<file path="config.mk">
export PLATFORM = asap7
export DESIGN_NAME = quiz_judge
export DESIGN_NICKNAME = d
export VERILOG_FILES = /design/src/rtl/quiz_judge.sv
export SDC_FILE = /design/constraint.sdc
export NUM_CORES = 1
export LEC_CHECK = 0
export ABC_AREA = 1
export BUFFER_PORTS_ARGS = -buffer_cell BUFx2_ASAP7_75t_R
export CELL_PAD_IN_SITES_DETAIL_PLACEMENT = 1
export CELL_PAD_IN_SITES_GLOBAL_PLACEMENT = 1
export CORE_ASPECT_RATIO = 1.25
export CORE_MARGIN = 2
export CORE_UTILIZATION = 45
export CORNER = BC
export DETAILED_ROUTE_END_ITERATION = 8
export GPL_TIMING_DRIVEN = 0
export PLACE_DENSITY_LB_ADDON = 0.1
export SETUP_SLACK_MARGIN = 10.0
export SLEW_MARGIN = 0
export SYNTH_ARGS = -nofsm -noshare
export SYNTH_HDL_FRONTEND = slang
export SYNTH_SLANG_ARGS = --single-unit
</file>
<file path="constraint.sdc">
# times in ps, capacitances in fF
create_clock -name clk -period 180 [get_ports clk]
set_input_delay 54 -clock clk [delete_from_list [all_inputs] [get_ports clk]]
set_output_delay 54 -clock clk [all_outputs]
set_load 0.5 [all_outputs]
</file>
<file path="src/rtl/quiz_judge.sv">
// quiz_judge: round controller and BCD scorekeeper for the two-player quiz game.
// Registers the decoded (answer, player) pair, filters it for stability, arbitrates
// the first valid responder, judges it against the latched key and keeps 00-99 scores.
module quiz_judge #(
  parameter int unsigned STABLE_CYCLES = 4,
  parameter int unsigned SHOW_CYCLES   = 16
) (
  input  logic       clk,
  input  logic       rst,
  input  logic [2:0] anssel,
  input  logic [1:0] player,
  input  logic [2:0] key,
  input  logic       round_start,
  input  logic       score_clr,
  output logic [3:0] p1_tens,
  output logic [3:0] p1_ones,
  output logic [3:0] p2_tens,
  output logic [3:0] p2_ones,
  output logic [1:0] winner,
  output logic [1:0] lockout,
  output logic       armed,
  output logic       show
);

  typedef enum logic [1:0] {S_IDLE, S_ARMED, S_JUDGE, S_SHOW} state_e;

  localparam logic [7:0]  STABLE_W  = 8'(STABLE_CYCLES);
  localparam logic [15:0] SHOW_LAST = 16'(SHOW_CYCLES - 1);

  state_e      state_q, state_d;
  logic [2:0]  ans_q, last_ans_q;
  logic [1:0]  ply_q, last_ply_q;
  logic [2:0]  cand_ans_q, cand_ans_d;
  logic [1:0]  cand_ply_q, cand_ply_d;
  logic [7:0]  cnt_q, cnt_d;
  logic [15:0] show_cnt_q, show_cnt_d;
  logic [2:0]  key_q, key_d;
  logic [1:0]  winner_q, winner_d;
  logic [1:0]  lockout_q, lockout_d;
  logic [7:0]  s1_q, s1_d;   // {tens, ones}
  logic [7:0]  s2_q, s2_d;   // {tens, ones}

  logic       pair_valid, pair_same, key_ok;
  logic [1:0] lock_wrong;

  // Saturating two-digit BCD increment: 09 -> 10, 99 stays 99.
  function automatic logic [7:0] bcd_inc(input logic [7:0] s);
    if (s == 8'h99)        return s;
    if (s[3:0] == 4'd9)    return {s[7:4] + 4'd1, 4'd0};
    return {s[7:4], s[3:0] + 4'd1};
  endfunction

  // A pair counts only if it names an answer, a player, and that player may still answer.
  assign pair_valid = (ans_q >= 3'd1) && (ans_q <= 3'd4) &&
                      (((ply_q == 2'd1) && !lockout_q[0]) ||
                       ((ply_q == 2'd2) && !lockout_q[1]));
  assign pair_same  = (ans_q == last_ans_q) && (ply_q == last_ply_q);
  assign key_ok     = (key >= 3'd1) && (key <= 3'd4);
  assign lock_wrong = lockout_q | ((cand_ply_q == 2'd1) ? 2'b01 : 2'b10);

  // Input pair register plus a one-cycle history copy for the stability comparison.
  always_ff @(posedge clk or posedge rst) begin
    if (rst) begin
      ans_q      <= '0;
      ply_q      <= '0;
      last_ans_q <= '0;
      last_ply_q <= '0;
    end else begin
      // NOTE: non-blocking assignments so every register samples pre-edge values together.
      ans_q      <= anssel;
      ply_q      <= player;
      last_ans_q <= ans_q;
      last_ply_q <= ply_q;
    end
  end

  // Round state, filter, show timer, key, result and score registers.
  always_ff @(posedge clk or posedge rst) begin
    if (rst) begin
      state_q    <= S_IDLE;
      cand_ans_q <= '0;
      cand_ply_q <= '0;
      cnt_q      <= '0;
      show_cnt_q <= '0;
      key_q      <= '0;
      winner_q   <= '0;
      lockout_q  <= '0;
      s1_q       <= '0;
      s2_q       <= '0;
    end else begin
      state_q    <= state_d;
      cand_ans_q <= cand_ans_d;
      cand_ply_q <= cand_ply_d;
      cnt_q      <= cnt_d;
      show_cnt_q <= show_cnt_d;
      key_q      <= key_d;
      winner_q   <= winner_d;
      lockout_q  <= lockout_d;
      s1_q       <= s1_d;
      s2_q       <= s2_d;
    end
  end

  // Next-state logic: arming, stability filter, judging, result hold and score clear.
  always_comb begin
    // NOTE: every signal gets its default first so no path leaves one unassigned (no latches).
    state_d    = state_q;
    cand_ans_d = cand_ans_q;
    cand_ply_d = cand_ply_q;
    cnt_d      = '0;
    show_cnt_d = '0;
    key_d      = key_q;
    winner_d   = winner_q;
    lockout_d  = lockout_q;
    s1_d       = s1_q;
    s2_d       = s2_q;

    case (state_q)
      S_IDLE: begin
        if (round_start) begin
          key_d = key;
          if (key_ok) begin
            lockout_d = '0;
            winner_d  = '0;
            state_d   = S_ARMED;
          end
        end
      end
      S_ARMED: begin
        if (round_start) begin
          // Restart: new key, lockouts cleared, filter emptied (cnt_d default 0).
          key_d     = key;
          lockout_d = '0;
        end else if (cnt_q == STABLE_W) begin
          state_d = S_JUDGE;
        end else if (pair_valid) begin
          // A fresh pair starts the run at 1; the same pair keeps counting.
          cnt_d      = pair_same ? cnt_q + 8'd1 : 8'd1;
          cand_ans_d = ans_q;
          cand_ply_d = ply_q;
        end
      end
      S_JUDGE: begin
        if (cand_ans_q == key_q) begin
          winner_d = cand_ply_q;
          state_d  = S_SHOW;
          if (cand_ply_q == 2'd1) s1_d = bcd_inc(s1_q);
          else                    s2_d = bcd_inc(s2_q);
        end else begin
          lockout_d = lock_wrong;
          if (&lock_wrong) begin
            winner_d = '0;
            state_d  = S_SHOW;
          end else begin
            state_d  = S_ARMED;
          end
        end
      end
      S_SHOW: begin
        if (show_cnt_q == SHOW_LAST) state_d = S_IDLE;
        else                         show_cnt_d = show_cnt_q + 16'd1;
      end
      default: state_d = S_IDLE;
    endcase

    // Clear takes priority over any increment made in the same cycle.
    if (score_clr) begin
      s1_d = '0;
      s2_d = '0;
    end
  end

  assign p1_tens = s1_q[7:4];
  assign p1_ones = s1_q[3:0];
  assign p2_tens = s2_q[7:4];
  assign p2_ones = s2_q[3:0];
  assign winner  = winner_q;
  assign lockout = lockout_q;
  assign armed   = (state_q == S_ARMED);
  assign show    = (state_q == S_SHOW);

endmodule

</file>
<file path="asap7_excerpts/config.mk">
# From asap7/config.mk (excerpt)
# The design's config.mk overrides what is set with ?=.
export DONT_USE_CELLS          = *x1p*_ASAP7* *xp*_ASAP7*
export DONT_USE_CELLS          += SDF* ICG*
export MIN_ROUTING_LAYER       ?= M2
export MIN_CLK_ROUTING_LAYER   ?= M4
export MAX_ROUTING_LAYER       ?= M7
</file>
<file path="asap7_excerpts/tech.lef">
# From asap7/lef/asap7_tech_1x_201209.lef (excerpt)
LAYER M2
  TYPE ROUTING ;
  DIRECTION HORIZONTAL ;
  WIDTH 0.018 ;
  PITCH 0.045 0.036 ;
END M2
LAYER M3
  TYPE ROUTING ;
  DIRECTION VERTICAL ;
  PITCH 0.036 ;
  WIDTH 0.018 ;
END M3
LAYER M4
  TYPE ROUTING ;
  DIRECTION HORIZONTAL ;
  PITCH 0.048 ;
  WIDTH 0.024 ;
END M4
LAYER M5
  TYPE ROUTING ;
  DIRECTION VERTICAL ;
  PITCH 0.048 ;
  WIDTH 0.024 ;
END M5
LAYER M6
  TYPE ROUTING ;
  DIRECTION HORIZONTAL ;
  PITCH 0.064 ;
  WIDTH 0.032 ;
END M6
LAYER M7
  TYPE ROUTING ;
  DIRECTION VERTICAL ;
  PITCH 0.064 ;
  WIDTH 0.032 ;
  TYPE ROUTING ;
  DIRECTION VERTICAL ;
END M7
# From asap7/lef/asap7sc7p5t_28_R_1x_220121a.lef (excerpt)
SITE asap7sc7p5t
  CLASS CORE ;
  SIZE 0.054 BY 0.270 ;
END asap7sc7p5t
</file>
<file path="asap7_excerpts/setRC.tcl">
# From asap7/setRC.tcl (excerpt)
# Resistance in kohm and capacitance in fF, per um of wire. Final timing uses extracted values instead.
set_layer_rc -layer M2 -resistance 4.62311E-02 -capacitance 1.84542E-01
set_layer_rc -layer M3 -resistance 3.63251E-02 -capacitance 1.53955E-01
set_layer_rc -layer M4 -resistance 2.03083E-02 -capacitance 1.89434E-01
set_layer_rc -layer M5 -resistance 1.93005E-02 -capacitance 1.71593E-01
set_layer_rc -layer M6 -resistance 1.18619E-02 -capacitance 1.76146E-01
set_layer_rc -layer M7 -resistance 1.25311E-02 -capacitance 1.47030E-01
set_wire_rc -signal -resistance 3.23151E-02 -capacitance 1.73323E-01
set_wire_rc -clock -resistance 5.13971E-02 -capacitance 1.44549E-01
</file>
<file path="asap7_excerpts/cells.lib">
/* Excerpt of the cell library that the flow read, with its values unchanged. It holds, for a
   selection of cell families, the type with the most instances after synthesis (run 1). It also
   covers part of the worst setup path after layout (run 1). Delay tables are given for some arcs of
   that path. Further tables are examples, with their first few index points only. Units and nominal
   conditions, the same in each file, are given once. Other cells, attributes and tables are
   omitted. */
/* asap7/lib/NLDM/asap7sc7p5t_INVBUF_RVT_FF_nldm_220122.lib.gz */
library (asap7sc7p5t_INVBUF_RVT_FF_nldm_211120) {
  delay_model : table_lookup;
  capacitive_load_unit (1,ff);
  leakage_power_unit : "1pW";
  time_unit : "1ps";
  voltage_unit : "1V";
  nom_temperature : 0;
  nom_voltage : 0.77;
  operating_conditions (PVT_0P77V_0C) {
    process : 1;
    temperature : 0;
    voltage : 0.77;
  }
  lu_table_template (delay_template_7x7_x1) {
    variable_1 : input_net_transition;
    variable_2 : total_output_net_capacitance;
  }
  cell (BUFx6f_ASAP7_75t_R) {
    area : 0.1458;
    pin (Y) {
      direction : output;
      function : "A";
      timing () {
        related_pin : "A";
        timing_sense : positive_unate;
        timing_type : combinational;
        cell_fall (delay_template_7x7_x1) {
          index_1 ("5, 10, 20, 40, 80, 160, 320");
          index_2 ("2.88, 5.76, 11.52, 23.04, 46.08, 92.16, 184.32");
          values ( \
            "11.6621, 13.293, 16.0337, 20.8956, 30.1405, 48.369, 84.7359", \
            "13.3651, 14.9841, 17.745, 22.5971, 31.841, 50.0699, 86.4332", \
            "16.4406, 18.0847, 20.795, 25.6444, 34.9128, 53.1437, 89.5148", \
            "20.8547, 22.59, 25.426, 30.38, 39.6808, 57.9089, 94.2168", \
            "27.0463, 28.9333, 31.9833, 37.1106, 46.4456, 64.7215, 101.006", \
            "35.7222, 37.8226, 41.1084, 46.4533, 55.8543, 74.0139, 110.301", \
            "48.2373, 50.5824, 54.2681, 60.1279, 69.7688, 87.9994, 124.265" \
          );
        }
      }
    }
    pin (A) {
      direction : input;
      capacitance : 1.33316;
    }
  }
}
/* asap7/lib/NLDM/asap7sc7p5t_SIMPLE_RVT_FF_nldm_211120.lib.gz */
library (asap7sc7p5t_SIMPLE_RVT_FF_nldm_250407) {
  power_lut_template (power_template_7x7) {
    variable_1 : input_transition_time;
    variable_2 : total_output_net_capacitance;
  }
  cell (NAND2x1_ASAP7_75t_R) {
    area : 0.08748;
    cell_leakage_power : 73.0228;
    leakage_power () {
      value : 73.0228;
    }
    pin (Y) {
      direction : output;
      function : "(!A) + (!B)";
      internal_power () {
        related_pin : "B";
        rise_power (power_template_7x7) {
          index_1 ("5, 10, 20");
          index_2 ("0.72, 1.44");
          values ( \
            "0.258992, 0.283162", \
            "0.236216, 0.257186", \
            "0.228164, 0.240709" \
          );
        }
      }
    }
    pin (A) {
      direction : input;
      capacitance : 1.07898;
    }
    pin (B) {
      direction : input;
      capacitance : 1.08055;
    }
  }
  cell (NOR2x1_ASAP7_75t_R) {
    area : 0.08748;
    cell_leakage_power : 45.8729;
    leakage_power () {
      value : 45.8729;
    }
    pin (Y) {
      direction : output;
      function : "(!A * !B)";
    }
    pin (A) {
      direction : input;
      capacitance : 1.08944;
    }
    pin (B) {
      direction : input;
      capacitance : 1.10419;
    }
  }
}
/* asap7/lib/NLDM/asap7sc7p5t_SEQ_RVT_FF_nldm_220123.lib */
library (asap7sc7p5t_SEQ_RVT_FF_nldm_220123) {
  lu_table_template (delay_template_7x7) {
    variable_1 : input_net_transition;
    variable_2 : total_output_net_capacitance;
  }
  power_lut_template (passive_power_template_7x1) {
    variable_1 : input_transition_time;
  }
  cell (DFFASRHQNx1_ASAP7_75t_R) {
    area : 0.37908;
    leakage_power () {
      value : 190.671;
    }
    pin (QN) {
      direction : output;
      function : "IQN";
      timing () {
        related_pin : "CLK";
        timing_sense : non_unate;
        timing_type : rising_edge;
        cell_fall (delay_template_7x7) {
          index_1 ("5, 10, 20, 40, 80, 160, 320");
          index_2 ("0.72, 1.44, 2.88, 5.76, 11.52, 23.04, 46.08");
          values ( \
            "36.5224, 40.4407, 46.7566, 56.3899, 71.9257, 99.6584, 153.253", \
            "38.0546, 41.9779, 48.2945, 57.9249, 73.4601, 101.169, 154.744", \
            "40.8568, 44.7739, 51.0991, 60.73, 76.2625, 103.966, 157.508", \
            "45.0069, 48.9207, 55.2367, 64.8754, 80.4174, 108.155, 161.747", \
            "50.5199, 54.4289, 60.7485, 70.3828, 85.9414, 113.695, 167.257", \
            "57.7569, 61.6462, 67.9493, 77.5765, 93.1119, 120.851, 174.49", \
            "66.8251, 70.6945, 76.9778, 86.5942, 102.135, 129.85, 183.41" \
          );
        }
      }
    }
    pin (CLK) {
      direction : input;
      capacitance : 0.503152;
      internal_power () {
        when : "(!D * !RESETN * !SETN * !QN)";
        rise_power (passive_power_template_7x1) {
          index_1 ("5, 10, 20");
          values ( \
            "0.3345, 0.32966, 0.324972" \
          );
        }
      }
    }
    pin (D) {
      direction : input;
      capacitance : 0.623429;
    }
    pin (RESETN) {
      direction : input;
      capacitance : 0.802909;
    }
    pin (SETN) {
      direction : input;
      capacitance : 1.16446;
    }
    ff (IQN,IQNN) {
      clear : "!SETN";
      clocked_on : "CLK";
      next_state : "!D";
      preset : "!RESETN";
    }
  }
}
</file>
# --- Yosys cells after proc, flatten, opt, wreduce, memory -nomap -nowiden ---
# Index checks and enable logic that the tools add are counted.
word_totals:
  register_bits: 64
  in_bits: 12
  out_inout_bits: 22
classes:
  n_addsub: 6
  magnitude_cmp: 4
  eq_ne: 24
  mux: 58
  bitwise: 3
  n_reduce_logical: 28
ops:
  columns: ["cell", "count"]
  rows:
  - ["$mux 8", 21]
  - ["$mux 16", 2]
  - ["$mux 2", 14]
  - ["$mux 1", 18]
  - ["$add 16x1->16 const B", 1]
  - ["$add 4x1->4 const B", 4]
  - ["$eq 16x4->1 const B", 1]
  - ["$eq 8x8->1 const B", 2]
  - ["$reduce_and 4->1", 4]
  - ["$ne 2x2->1 const B", 6]
  - ["$reduce_and 5->1", 2]
  - ["$reduce_bool 3->1", 3]
  - ["$add 8x1->8 const B", 1]
  - ["$eq 4x4->1 const B", 2]
  - ["$eq 8x3->1 const B", 1]
  - ["$pmux 2 s4", 1]
  - ["$reduce_bool 2->1", 4]
  - ["$eq 2x1->1 const B", 3]
  - ["$eq 2x2->1 const B", 3]
  - ["$eq 3x3->1", 2]
  - ["$ge 3x1->1 const B", 2]
  - ["$le 3x3->1 const B", 2]
  - ["$logic_and 1x1->1", 6]
  - ["$pmux 2 s3", 1]
  - ["12 further kinds", 17]

# --- Depth between registers and ports, before layout ---
# Gate-level depths: netlist (run 1).
logic_depth:
  depth_word: 15
  ltp_mapped: 9
  ltp_nobuf: 8

# --- Worst setup path before layout (run 1) ---
# No wires, ideal clock.
synth_path:
  path_kind: "flip-flop to flip-flop"
  startpoint: "reg cand_ply_q[1]"
  endpoint: "reg s1_q[5]"
  setup_ps: 15.4
  t_arrival_ps: 157.5
  path_slack_ps: 7.0
  stages_incl_launch_ff: 9
  path_cell_list: "DFFASRHQNx1 > INVx1 > NOR2x1 > NAND2x1 > AOI21x1 > AOI21x1 > BUFx6f > NOR2x2 > OAI21x1"
synth_between:
  elab_chain_len: 3
synth_lines:
  columns: ["element", "line", "source"]
  rows:
  - ["from (decl)", "34", "logic [1:0] cand_ply_q, cand_ply_d;"]
  - ["from (signal assigned)", "93", "cand_ply_q <= cand_ply_d;"]
  - ["$eq 2x1->1", "147", "if (cand_ply_q == 2'd1) s1_d = bcd_inc(s1_q);"]
  - ["$reduce_bool 2->1 (no line)", null, null]
  - ["$reduce_and 4->1 (no line)", null, null]
  - ["to (signal assigned)", "88", "s1_q <= '0;"]
  - ["to (signal assigned)", "99", "s1_q <= s1_d;"]
  - ["to (decl)", "40", "logic [7:0] s1_q, s1_d;"]
# Every way passes these cells.
# A chain may end at the register's enable or synchronous reset.

# --- Final worst setup path (run 1) ---
layout_path:
  startpoint: "reg state_q[0]"
  endpoint: "out armed"
layout_between:
  elab_chain_len: 1
layout_lines:
  columns: ["element", "line", "source"]
  rows:
  - ["from (decl)", "30", "state_e state_q, state_d;"]
  - ["from (signal assigned)", "91", "state_q <= state_d;"]
  - ["$eq 2x1->1", "179", "assign armed = (state_q == S_ARMED);"]
  - ["to (decl)", "21", "output logic armed,"]
# Every way passes these cells.

# --- The excerpt's cells in the synthesized netlist (run 1) ---
synth_cells_by_type:
  columns: ["cell", "count", "area_um2"]
  rows:
  - ["NAND2x1", 73, 6.386]
  - ["DFFASRHQNx1", 64, 24.261]
  - ["NOR2x1", 48, 4.199]
  - ["BUFx6f", 6, 0.875]
  - ["types not in the excerpt (32)", 219, 22.920]
  - ["total", 410, 58.641]

# --- Slew, load and delay along the final worst setup path (run 1) ---
# With extracted wires. A load is pins plus wire; the timer also models wire resistance, so a delay can differ from the table's value at that load.
layout_launch:
  path_kind: "flip-flop to output port"
  launch_clk_at_ps: 46.1
layout_path_arcs:
  columns: ["cell", "arc", "edges", "input_wire_delay_ps", "input_slew_ps", "fanout", "load_cap_fF", "cell_delay_ps", "t_out_ps"]
  rows:
  - ["DFFASRHQNx1", "CLK->QN", "rise->fall", 0.0, 17.1, 1, 1.55, 44.4, 90.5]
  - ["BUFx6f", "A->Y", "fall->fall", 0.2, 19.8, 2, 3.73, 16.7, 107.4]
  - ["BUFx6f", "A->Y", "fall->fall", 0.3, 7.2, 2, 3.84, 12.8, 120.5]
  - ["NOR2x2", "B->Y", "fall->rise", 0.5, 7.1, 2, 2.31, 7.8, 128.7]
  - ["BUFx3", "A->Y", "rise->rise", 0.5, 10.8, 1, 0.79, 12.6, 141.8]
layout_path_end:
  t_arrival_ps: 141.9
  required_ps: 126.0
  path_slack_ps: -15.9

==> results.rst, run 1 <==
.. list-table::
   :header-rows: 1

   * - Metric
     - Value
   * - Clock group share of total power
     - 0.201
   * - Count of distinct cell types in the synthesized netlist
     - 36
   * - Type of the setup path with the least slack
     - flip-flop to output pin
   * - Final core utilization
     - 0.6222
   * - RR Endpoint
     - s1_q[5]
   * - Worst-margin pin slew
     - between 100 and 150 ps
   * - Register-to-register setup slack
     - -15 ps
   * - Reg power frac
     - 0.269
   * - Startpoint of the lowest-slack hold path
     - anssel[0]
   * - Antenna diode count
     - 0
   * - Fin crit period
     - approximately 200 ps
   * - Critical path data required time
     - 126 ps
   * - M4 Wirelength
     - 57 um
   * - Dpl ws
     - -7.788 ps
   * - Placeable core region
     - around 130 um^2
   * - Clock Sink Count
     - 64
   * - Global router's overall resource usage
     - 0.06178
   * - Switching power share of the total
     - 0.4185
   * - Peak Freq
     - approximately 5100 MHz
   * - Final Skew
     - around 3.5 ps
   * - Total of buffers placed on input and output ports
     - 32
   * - Wire length per cell
     - about 1.7 um
   * - Starting density of the core
     - 0.4651
   * - Fin. Hold Viols
     - 0
   * - Total die area
     - between 200 and 250 um^2
   * - Lkg Pwr
     - between 40 and 50 nW
   * - Maximum number of buffers from clock root to sink
     - 2
   * - Routed vias/inst
     - roughly 5.7
   * - Cell Area, Synth
     - between 50 and 60 um^2
   * - Worst-case vdd ir drop
     - 8.509 mV
   * - Max-Cap Viols
     - 0
   * - Capture point of the worst path
     - armed
   * - CTS tree
     - done
   * - Number of top-level design ports
     - 34
   * - Pint
     - roughly 1.2 mW
   * - Final weighted congestion in routability-driven placement
     - between 0.5 and 0.6
   * - Layout cell share with drive strength beyond 1
     - 0.3980
   * - Max-slew violation count
     - 0
   * - Total iterations of the first detailed-routing run
     - 4
   * - Total DRC errors in the routed layout
     - 0
   * - Cell count of the worst reg-to-reg path
     - 11
   * - Area added between synthesis and finish
     - 33.79%
   * - Post-synthesis register bit count
     - between 60 and 70
   * - Routed vias
     - between 3,000 and 4,000
   * - Number of CTS-inserted buffers
     - 9
   * - Type of element launching the critical path
     - flip-flop
   * - Final count of negative-setup-slack endpoints
     - 30
   * - Aggregate global routing overflow
     - 0
   * - Die Span Y
     - ~17 um
   * - DRT antenna net count
     - 0
   * - Warnings from Yosys
     - 1
   * - Crit path setup slack, layout
     - -15.85 ps
   * - Violations in the final reports
     - negative setup slack
   * - RSZ-0062 raised after global routing
     - true
   * - H-tree depth
     - 3
   * - Clock transition at the registers of the reported paths
     - between 15 and 20 ps
   * - Via count of the first global-routing pass
     - slightly above 4,000
   * - Relative max-transition margin
     - 0.6117
   * - PD cells
     - about 25,000 nW/um^2
   * - Part of the Yosys area used for sequential elements
     - 0.4137
   * - Global-route wire length before repair
     - 1.940 mm
   * - Detailed placer's ending HPWL
     - around 800 um
   * - Skew-Pair Late Insertion Delay
     - about 48 ps
   * - First element of the critical path
     - state_q[0]
   * - Worst hold path class
     - input port to flip-flop
   * - Aggregate routed wire length
     - approximately 1.2 mm
   * - Mean Syn Cell Area
     - ~0.14 um^2
   * - Worst r2r src
     - state_q[0]
   * - Arrival time reported for the critical path endpoint
     - about 140 ps
   * - Row Count
     - between 40 and 50
   * - Amount of wire on M3 after detailed routing
     - around 670 um
   * - Outcome
     - finished, violations left
   * - Combinational power share
     - 0.530
   * - Instance count of the mapped netlist
     - just over 400
   * - Final hold slack
     - roughly 15 ps
   * - Placement-stage cell area
     - between 60 and 70 um^2
   * - Final design instance area without fill
     - ~78 um^2
   * - Share of the clock period used by the worst path after layout
     - 1.088
   * - Capturing element type of the critical path
     - output pin
   * - Die Width
     - about 14 um
   * - Largest driver fanout on the critical path
     - 2
   * - Largest net degree at the start of global routing
     - 36
   * - Library cell used as clock root buffer
     - BUFx4
   * - Wire length on M2
     - between 400 and 500 um
   * - Total number of nets in the final design
     - around 600
   * - Power dissipated by switching net loads
     - between 800 and 900 uW
   * - Number of design-rule violations left by the first detailed-router iteration
     - between 70 and 80
## power by group through the flow
stage | Combinational [mW] | Clock [mW] | Sequential (mW)
after floorplan | 0.645 | 0 | 0.562
after global placement | 0.736 | 0 | 0.573
after detailed placement | 0.746 | 0 | 0.574
after CTS | 1.00 | 0.406 | 0.535
after global routing | 1.10 | 0.423 | 0.541
final | 1.06 | 0.400 | 0.536
## layout by cell type (no fill, tap or decap), types with 2 or more instances in the layout
cell,n
OAI21x1,30
INVx4,3
INVx5,3
XOR2x2,15
AND4x1,2
BUFx4,9
NAND2x1,65
AND2x2,9
AND3x1,15
INVx3,6
BUFx3,91
NOR3x1,4
NAND3x2,6
NAND3x1,11
XNOR2x1,2
TIEHIx1,64
AND2x4,3
NAND2x2,14
DFFASRHQNx1,64
AOI21x1,12
NOR2x2,10
NOR2x1,46
BUFx6f,19
XNOR2x2,5
OAI22x1,2
AO21x1,9
INVx2,21
INVx1,36
BUFx2,16
OA21x2,6
## worst max-delay path: stages, from the launching register on
cell and delay [ps]:
DFFASRHQNx1 44, BUFx6f 17, BUFx6f 13, NOR2x2 8
BUFx3 13
## how the worst min path moves through the flow
stage | cells past startpoint | end
finish | 2 | ans_q[0]
global route | 2 | ans_q[0]
CTS | 1 | ply_q[0]
detailed placement | 1 | winner[1]
global placement | 1 | winner[0]
floorplan | 1 | winner[0]
## sequential cells by signal, summed over array words and instances (netlist names)
signal	cells
show_cnt_q	16
cnt_q	8
s1_q	8
s2_q	8
ans_q	3
cand_ans_q	3
key_q	3
last_ans_q	3
cand_ply_q	2
last_ply_q	2
lockout	2
ply_q	2
state_q	2
winner	2
## what timing repair did
action                                 in CTS  in global routing
setup endpoints to repair                  53                 64
cloned                                      2                  0
hold buffers                                0                  5
setup buffers                              63                 16
gates resized for setup                    52                 14
endpoints found under the hold margin       0                  5
pin swaps                                  26                 14
## cells in the mapped netlist (all sizes together)
cell / instances / area (um^2)
TIEHI: 1 / 0.04374
BUF: 8 / 1.035
NOR3: 5 / 0.9331
AO31: 1 / 0.2333
OA21: 6 / 0.6124
XOR2: 16 / 2.581
AND2: 12 / 1.108
AOI21: 12 / 1.400
NAND2: 79 / 7.261
OAI22: 2 / 0.2916
XNOR2: 7 / 1.152
INV: 63 / 3.135
DFFASRHQN: 64 / 24.26
AND4: 3 / 0.3208
AO21: 10 / 0.8748
AND3: 15 / 1.312
OR4: 1 / 0.1021
AOI211: 1 / 0.1750
OAI21: 30 / 3.499
NAND3: 17 / 2.858
NOR2: 56 / 5.365
OR3: 1 / 0.08748
## layer usage
layer | GRT usage | up-vias | share of wire
M7 | 0 | - | 0
M6 | 0 | 0 | 0
M5 | 0.01454 | 0 | 0.023
M4 | 0.01899 | 26 | 0.049
M3 | 0.1391 | 99 | 0.57
M2 | 0.1239 | 2266 | 0.36
M1 | - | 1584 | -
## logic make-up (layout without fill, tap and decap cells)
logic type,count (synthesis),count (layout),share of synthesized area
AO/OA/AOI/OAI,62,62,0.1208
flip-flops,64,64,0.4137
buffers and inverters,71,206,0.07111
other,1,64,0.0007459
AND/OR/NAND/NOR,189,189,0.3299
XOR/XNOR,23,23,0.06365
## per-stage QoR
step                TNS, ps  power (mW)  cells
finish               -245.8       1.992    700
global route         -419.2       2.068    700
CTS                  -116.3       1.945    679
detailed placement   -42.96       1.320    598
global placement      -2087       1.309    597
floorplan                 0       1.208    473
## area by class of cell
class,count,area (um^2)
Fill cell,959,47.63
Multi-Input combinational cell,274,31.54
Sequential cell,64,24.26
Timing Repair Buffer,119,11.11
Inverter,63,3.295
Tie cell,64,2.799
Tap cell,92,2.683
Clock buffer,10,1.152
Buffer,8,1.108
Clock inverter,6,0.5103
No activity file was read; power rests on OpenSTA's default activity.
==> inputs of run 2 (changes only) <==
RECOVER_POWER = 25   (was not set)
==> run 2 against run 1 <==
The flow still finishes with violations (negative setup slack); critical path depth unchanged; die area unchanged; cell area hardly changed; fmax is the same; cell count stayed put; sequential power about the same; via count did not move; clock skew unchanged; worst setup slack unchanged; flip-flop and latch count is the same; clock power is essentially flat; non-clock buffer count is the same; critical endpoint unchanged.
==> results.rst, run 2 (synthesized netlist as in run 1, its figures left out) <==
.. list-table::
   :header-rows: 1

   * - Metric
     - Value
   * - PD cells
     - approximately 25,000 nW/um^2
   * - GR Util M2
     - 0.1239
   * - Final core utilization
     - 0.6221
   * - Clock Sink Count
     - 64
   * - Max reg flops
     - 16
   * - Number of top-level design ports
     - 34
   * - Number of design-rule violations left by the first detailed-router iteration
     - a little under 80
   * - H-tree depth
     - 3
   * - Global router's overall resource usage
     - 0.06178
   * - Most repeated library cell on the critical path
     - BUFx6f
   * - Buffer and inverter count on the worst path
     - 3
   * - CTS tree
     - done
   * - Total DRC errors in the routed layout
     - 0
   * - Largest register by flop count
     - show_cnt_q
   * - Routed vias/inst
     - about 5.7
   * - Aggregate routed wire length
     - around 1.2 mm
   * - Type of the setup path with the least slack
     - flip-flop to output pin
   * - Share of the clock period used by the worst path after layout
     - 1.088
   * - Aggregate global routing overflow
     - 0
   * - Antenna diode count
     - 0
   * - Grt M3 use
     - 0.1391
   * - Outcome
     - finished, violations left
   * - Total of buffers placed on input and output ports
     - 32
   * - Lkg Pwr
     - 45.70 nW
   * - Placeable core region
     - between 100 and 150 um^2
   * - Final standard cell count with taps included and fillers excluded
     - 700
   * - Grt peak-use layer
     - M3
   * - Most common cell after layout, fill and taps aside
     - BUFx3
   * - Final weighted congestion in routability-driven placement
     - between 0.5 and 0.6
   * - Capturing element type of the critical path
     - output pin
   * - Relative max-transition margin
     - 0.2602
   * - Total die area
     - 238.2 um^2
   * - Skew-Pair Late Insertion Delay
     - 48 ps
   * - Largest net degree at the start of global routing
     - 36
   * - Row Count
     - 46
   * - Maximum cell stage delay along the critical path
     - around 44 ps
   * - Total number of nets in the final design
     - 615
   * - Placement-stage cell area
     - around 67 um^2
   * - Fin. Hold Viols
     - 0
   * - Fin crit period
     - 195.9 ps
   * - Worst-case vdd ir drop
     - between 8 and 9 mV
   * - Library cell used as clock root buffer
     - BUFx4
   * - Number of CTS-inserted buffers
     - 9
   * - Peak Freq
     - about 5100 MHz
   * - Critical path cell sequence
     - BUFx6f, BUFx6f, NOR2x2, BUFx3
   * - Cell count after placement
     - approximately 600
   * - Area added between synthesis and finish
     - 33.76%
   * - Arrival time reported for the critical path endpoint
     - around 140 ps
   * - RSZ-0062 raised after global routing
     - true
   * - Critical path data required time
     - about 130 ps
   * - Starting density of the core
     - 0.4651
   * - Family of cells with the greatest summed delay on the critical path
     - flip-flops
   * - Die Width
     - 14.21 um
   * - Global-route wire length before repair
     - 1.940 mm
   * - Violations in the final reports
     - negative setup slack
   * - GR M4 Demand/Resource
     - 0.01899
   * - Area of combinational cells with multiple inputs
     - around 32 um^2
   * - Max-slew violation count
     - 0
   * - Wire length per cell
     - around 1.7 um
   * - Final count of negative-setup-slack endpoints
     - 30
   * - Crit path setup slack, layout
     - -15.85 ps
   * - Die Span Y
     - 16.76 um
   * - Type of element launching the critical path
     - flip-flop
   * - Worst hold path class
     - input port to flip-flop
   * - Highest-count cells in the layout ignoring fill and taps
     - 91 x BUFx3, 65 x NAND2x1, 64 x DFFASRHQNx1, 64 x TIEHIx1, 46 x NOR2x1
   * - Routed vias
     - 3,975
   * - Clock transition at the registers of the reported paths
     - between 15 and 20 ps
   * - Via count of the first global-routing pass
     - ~4,100
   * - Sequential Area
     - ~24 um^2
   * - Maximum number of buffers from clock root to sink
     - 2
   * - Total of fill cells in the finished design
     - 960
   * - Final design instance area without fill
     - approximately 78 um^2
   * - Slowest cell on the critical path
     - DFFASRHQNx1
   * - Total iterations of the first detailed-routing run
     - 4
   * - Layout cell share with drive strength beyond 1
     - 0.3964
   * - Largest driver fanout on the critical path
     - 2
   * - DRT antenna net count
     - 0
   * - Worst-margin pin slew
     - roughly 240 ps
   * - Final Skew
     - 3.496 ps
   * - Detailed placer's ending HPWL
     - approximately 800 um
   * - Max-Cap Viols
     - 0
## run 2: cell count changes in the layout (fill, tap and decap cells not counted)
cell   delta
INVx2     -1
INVx1     +1
## run 2: per-stage QoR
| stage | setup TNS [ps] | worst slack [ps] | power (mW) | hold slack [ps] |
|---|---|---|---|---|
| floorplan | 0 | 7.029 | 1.208 | 36.36 |
| detailed placement | -42.96 | -7.788 | 1.320 | 39.99 |
| global placement | -2087 | -34.00 | 1.309 | 39.45 |
| CTS | -116.3 | -15.36 | 1.945 | 1.923 |
| global route | -419.2 | -21.40 | 2.068 | 11.39 |
| finish | -245.8 | -15.85 | 1.993 | 14.82 |
## run 2: repair_timing
action	CTS	global route
gates cloned	2	0
hold buffers	0	5
endpoints found under the hold margin	0	5
setup endpoints to repair	53	64
resized for setup	52	14
pin swaps	26	14
setup buffers	63	16
## run 2: path summary, 6_finish.rpt
kind	slack (ps)	startpoint	depth (start not counted)	to
max	-16	state_q[0]	4	armed
min	15	anssel[0]	2	ans_q[0]
max reg2reg	-15	state_q[0]	11	s1_q[5]
min reg2reg	42	ply_q[0]	1	last_ply_q[0]
max in group asynchronous	30	rst	3	cand_ply_q[1]
min in group asynchronous	65	rst	2	cnt_q[4]
## run 2: power by group
part / internal [mW] / total (mW) / switching, mW
clock: 0.177 / 0.400 / 0.223
combinational: 0.511 / 1.06 / 0.545
sequential: 0.471 / 0.536 / 0.0654
total: 1.16 / 1.99 / 0.834
## run 2: metal layers
| layer | share of wire | routed length, um |
|---|---|---|
| M7 | 0 | 0 |
| M6 | 0 | 0 |
| M5 | 0.023 | 27 |
| M4 | 0.049 | 57 |
| M3 | 0.57 | 669 |
| M2 | 0.36 | 418 |
## run 2: cell type report
class / count / area share
multi-input cells: 274 / 0.4020
flip-flops and latches: 64 / 0.3093
repair buffers: 119 / 0.1416
inverters: 63 / 0.04182
tie cells: 64 / 0.03569
well taps: 92 / 0.03420
clock buffers: 10 / 0.01468
plain buffers: 8 / 0.01413
clock inverters: 6 / 0.006506
==> inputs of run 3 (changes only) <==
SKIP_LAST_GASP = 1   (was not set)
==> run 3 against run 2 <==
The run still ends with negative setup slack unresolved; flip-flop and latch count unchanged; global-route usage about the same; combinational power about the same; power down 0.12%; sequential power about the same; die area unchanged; routed wire length down 1.4%; via count down 0.38%; first-iteration DRC count down 24%; fmax down 0.16%; clock power about the same; largest cell class unchanged; largest power group unchanged.
==> results.rst, run 3 (synthesized netlist as in run 1, its figures left out) <==
.. list-table::
   :header-rows: 1

   * - Metric
     - Value
   * - Outcome
     - finished, violations left
   * - Violations in the final reports
     - negative setup slack
   * - Total negative slack for setup checks
     - -245.5 ps
   * - Critical path cell sequence
     - BUFx6f, BUFx6f, NOR2x2, BUFx3
   * - DRT antenna net count
     - 0
   * - Slowest cell on the critical path
     - DFFASRHQNx1
   * - Global-route wire length before repair
     - 1.936 mm
   * - Final design instance area without fill
     - between 70 and 80 um^2
   * - Largest driver fanout on the critical path
     - 2
   * - Crit path setup slack, layout
     - -16.17 ps
   * - Row Count
     - between 40 and 50
   * - Type of element launching the critical path
     - flip-flop
   * - Cell count of the worst reg-to-reg path
     - 11
   * - Fin crit period
     - about 200 ps
   * - Skew-Pair Late Insertion Delay
     - around 48 ps
   * - Max-Cap Viols
     - 0
   * - Total DRC errors in the routed layout
     - 0
   * - Worst r2r src
     - state_q[0]
   * - H-tree depth
     - 3
   * - Highest-count cells in the layout ignoring fill and taps
     - 91 x BUFx3, 65 x NAND2x1, 64 x DFFASRHQNx1, 64 x TIEHIx1, 46 x NOR2x1
   * - PD cells
     - about 25,000 nW/um^2
   * - Maximum cell stage delay along the critical path
     - approximately 45 ps
   * - Clock Sink Count
     - 64
   * - Number of design-rule violations left by the first detailed-router iteration
     - 60
   * - Starting density of the core
     - 0.4651
   * - Clock transition at the registers of the reported paths
     - approximately 19 ps
   * - Startpoint of the lowest-slack hold path
     - anssel[0]
   * - Area added between synthesis and finish
     - 33.52%
   * - Lkg Pwr
     - about 45 nW
   * - Final Skew
     - 3.722 ps
   * - Worst-margin pin slew
     - between 200 and 250 ps
   * - RR Endpoint
     - s1_q[5]
   * - Worst hold path class
     - input port to flip-flop
   * - Arrival time reported for the critical path endpoint
     - between 100 and 150 ps
   * - Number of CTS-inserted buffers
     - 9
   * - Capturing element type of the critical path
     - output pin
   * - Aggregate routed wire length
     - ~1.2 mm
   * - Layout cell share with drive strength beyond 1
     - 0.3954
   * - Peak Freq
     - around 5000 MHz
   * - Max-slew violation count
     - 0
   * - Aggregate global routing overflow
     - 0
   * - Most common cell after layout, fill and taps aside
     - BUFx3
   * - Hold Path Cell Cnt
     - 2
   * - Worst-case vdd ir drop
     - slightly below 9 mV
   * - Max reg flops
     - 16
   * - Total die area
     - 238.2 um^2
   * - Detailed placer's ending HPWL
     - roughly 800 um
   * - Antenna diode count
     - 0
   * - Routed vias
     - 3,960
   * - Relative max-transition margin
     - 0.2651
   * - Die Width
     - roughly 14 um
   * - Total number of nets in the final design
     - between 600 and 700
   * - Placement-stage cell area
     - ~67 um^2
   * - Share of the clock period used by the worst path after layout
     - 1.090
   * - Library cell used as clock root buffer
     - BUFx4
   * - Via count of the first global-routing pass
     - between 4,000 and 5,000
   * - Fin. Hold Viols
     - 0
   * - Most repeated library cell on the critical path
     - BUFx6f
   * - Critical path data required time
     - about 130 ps
   * - Final core utilization
     - 0.6210
   * - Final weighted congestion in routability-driven placement
     - approximately 0.54
   * - Largest net degree at the start of global routing
     - 36
   * - Number of top-level design ports
     - 34
   * - Wire length per cell
     - 1.655 um
   * - Global router's overall resource usage
     - 0.06167
   * - Type of the setup path with the least slack
     - flip-flop to output pin
   * - Final count of negative-setup-slack endpoints
     - 30
   * - Capture endpoint of the worst hold path
     - ans_q[0]
   * - RSZ-0062 raised after global routing
     - true
   * - Maximum number of buffers from clock root to sink
     - 2
   * - Die Span Y
     - about 17 um
   * - CTS tree
     - done
   * - Placeable core region
     - between 100 and 150 um^2
   * - Total iterations of the first detailed-routing run
     - 3
   * - Register-to-register setup slack
     - -14 ps
   * - Routed vias/inst
     - around 5.7
   * - Largest register by flop count
     - show_cnt_q
   * - Total of buffers placed on input and output ports
     - 32
[run 3: cell types whose count changed in the layout (fill, tap and decap cells not counted), sizes merged]
cell,change
BUF,-1
[run 3: worst max-delay path by stage]
stage                        startpoint  endpoint  depth (start not counted)
final                        state_q[0]     armed                          4
after global routing         state_q[0]     armed                          4
after CTS                    state_q[1]      show                          4
after detailed placement  cand_ply_q[1]   s1_q[5]                          8
after global placement              rst   s2_q[7]                          2
after floorplan           cand_ply_q[1]   s1_q[5]                          8
[run 3: power by group]
group	switching [mW]	leakage (nW)	internal [mW]
sequential	0.0652	6.78	0.471
clock	0.222	1.29	0.177
combinational	0.543	37.3	0.512
[run 3: repair_timing]
action,CTS,global route
setup endpoints to repair,53,64
hold endpoints to repair,0,5
hold buffers,0,5
gates cloned,2,0
pin swaps,22,16
gates resized for setup,47,18
setup buffers,63,15
[run 3: worst max-delay path: cells and delay by family, from the launching register on]
| family | cells | cell delay, ps |
|---|---|---|
| flops | 1 | 45 |
| simple gates | 1 | 8 |
| buf+inv | 3 | 42 |
[run 3: final cells by class]
| type | instances | area (um^2) |
|---|---|---|
| Multi-Input combinational cell | 274 | 31.54 |
| Buffer | 8 | 1.108 |
| Fill cell | 964 | 47.79 |
| Clock buffer | 10 | 1.152 |
| Sequential cell | 64 | 24.26 |
| Clock inverter | 6 | 0.5103 |
| Tap cell | 92 | 2.683 |
| Inverter | 63 | 3.281 |
| Tie cell | 64 | 2.799 |
| Timing Repair Buffer | 118 | 10.96 |
[run 3: metal layers]
layer	GRT usage	vias to the layer above	routed length, um
M5	0.01454	0	27
M4	0.01899	28	56
M2	0.1232	2258	415
M3	0.1393	93	658
M6	0	0	0
M7	0	-	0
M1	-	1581	-
[run 3: metrics by stage]
step	worst slack, ps	hold WS [ps]	cells	power [mW]
6_report	-16.17	14.82	699	1.990
5_1_grt	-21.93	11.43	699	2.068
4_1_cts	-15.36	1.923	679	1.935
3_5_place_dp	-7.788	39.99	598	1.320
3_3_place_gp	-34.00	39.45	597	1.309
2_1_floorplan	7.029	36.36	473	1.208
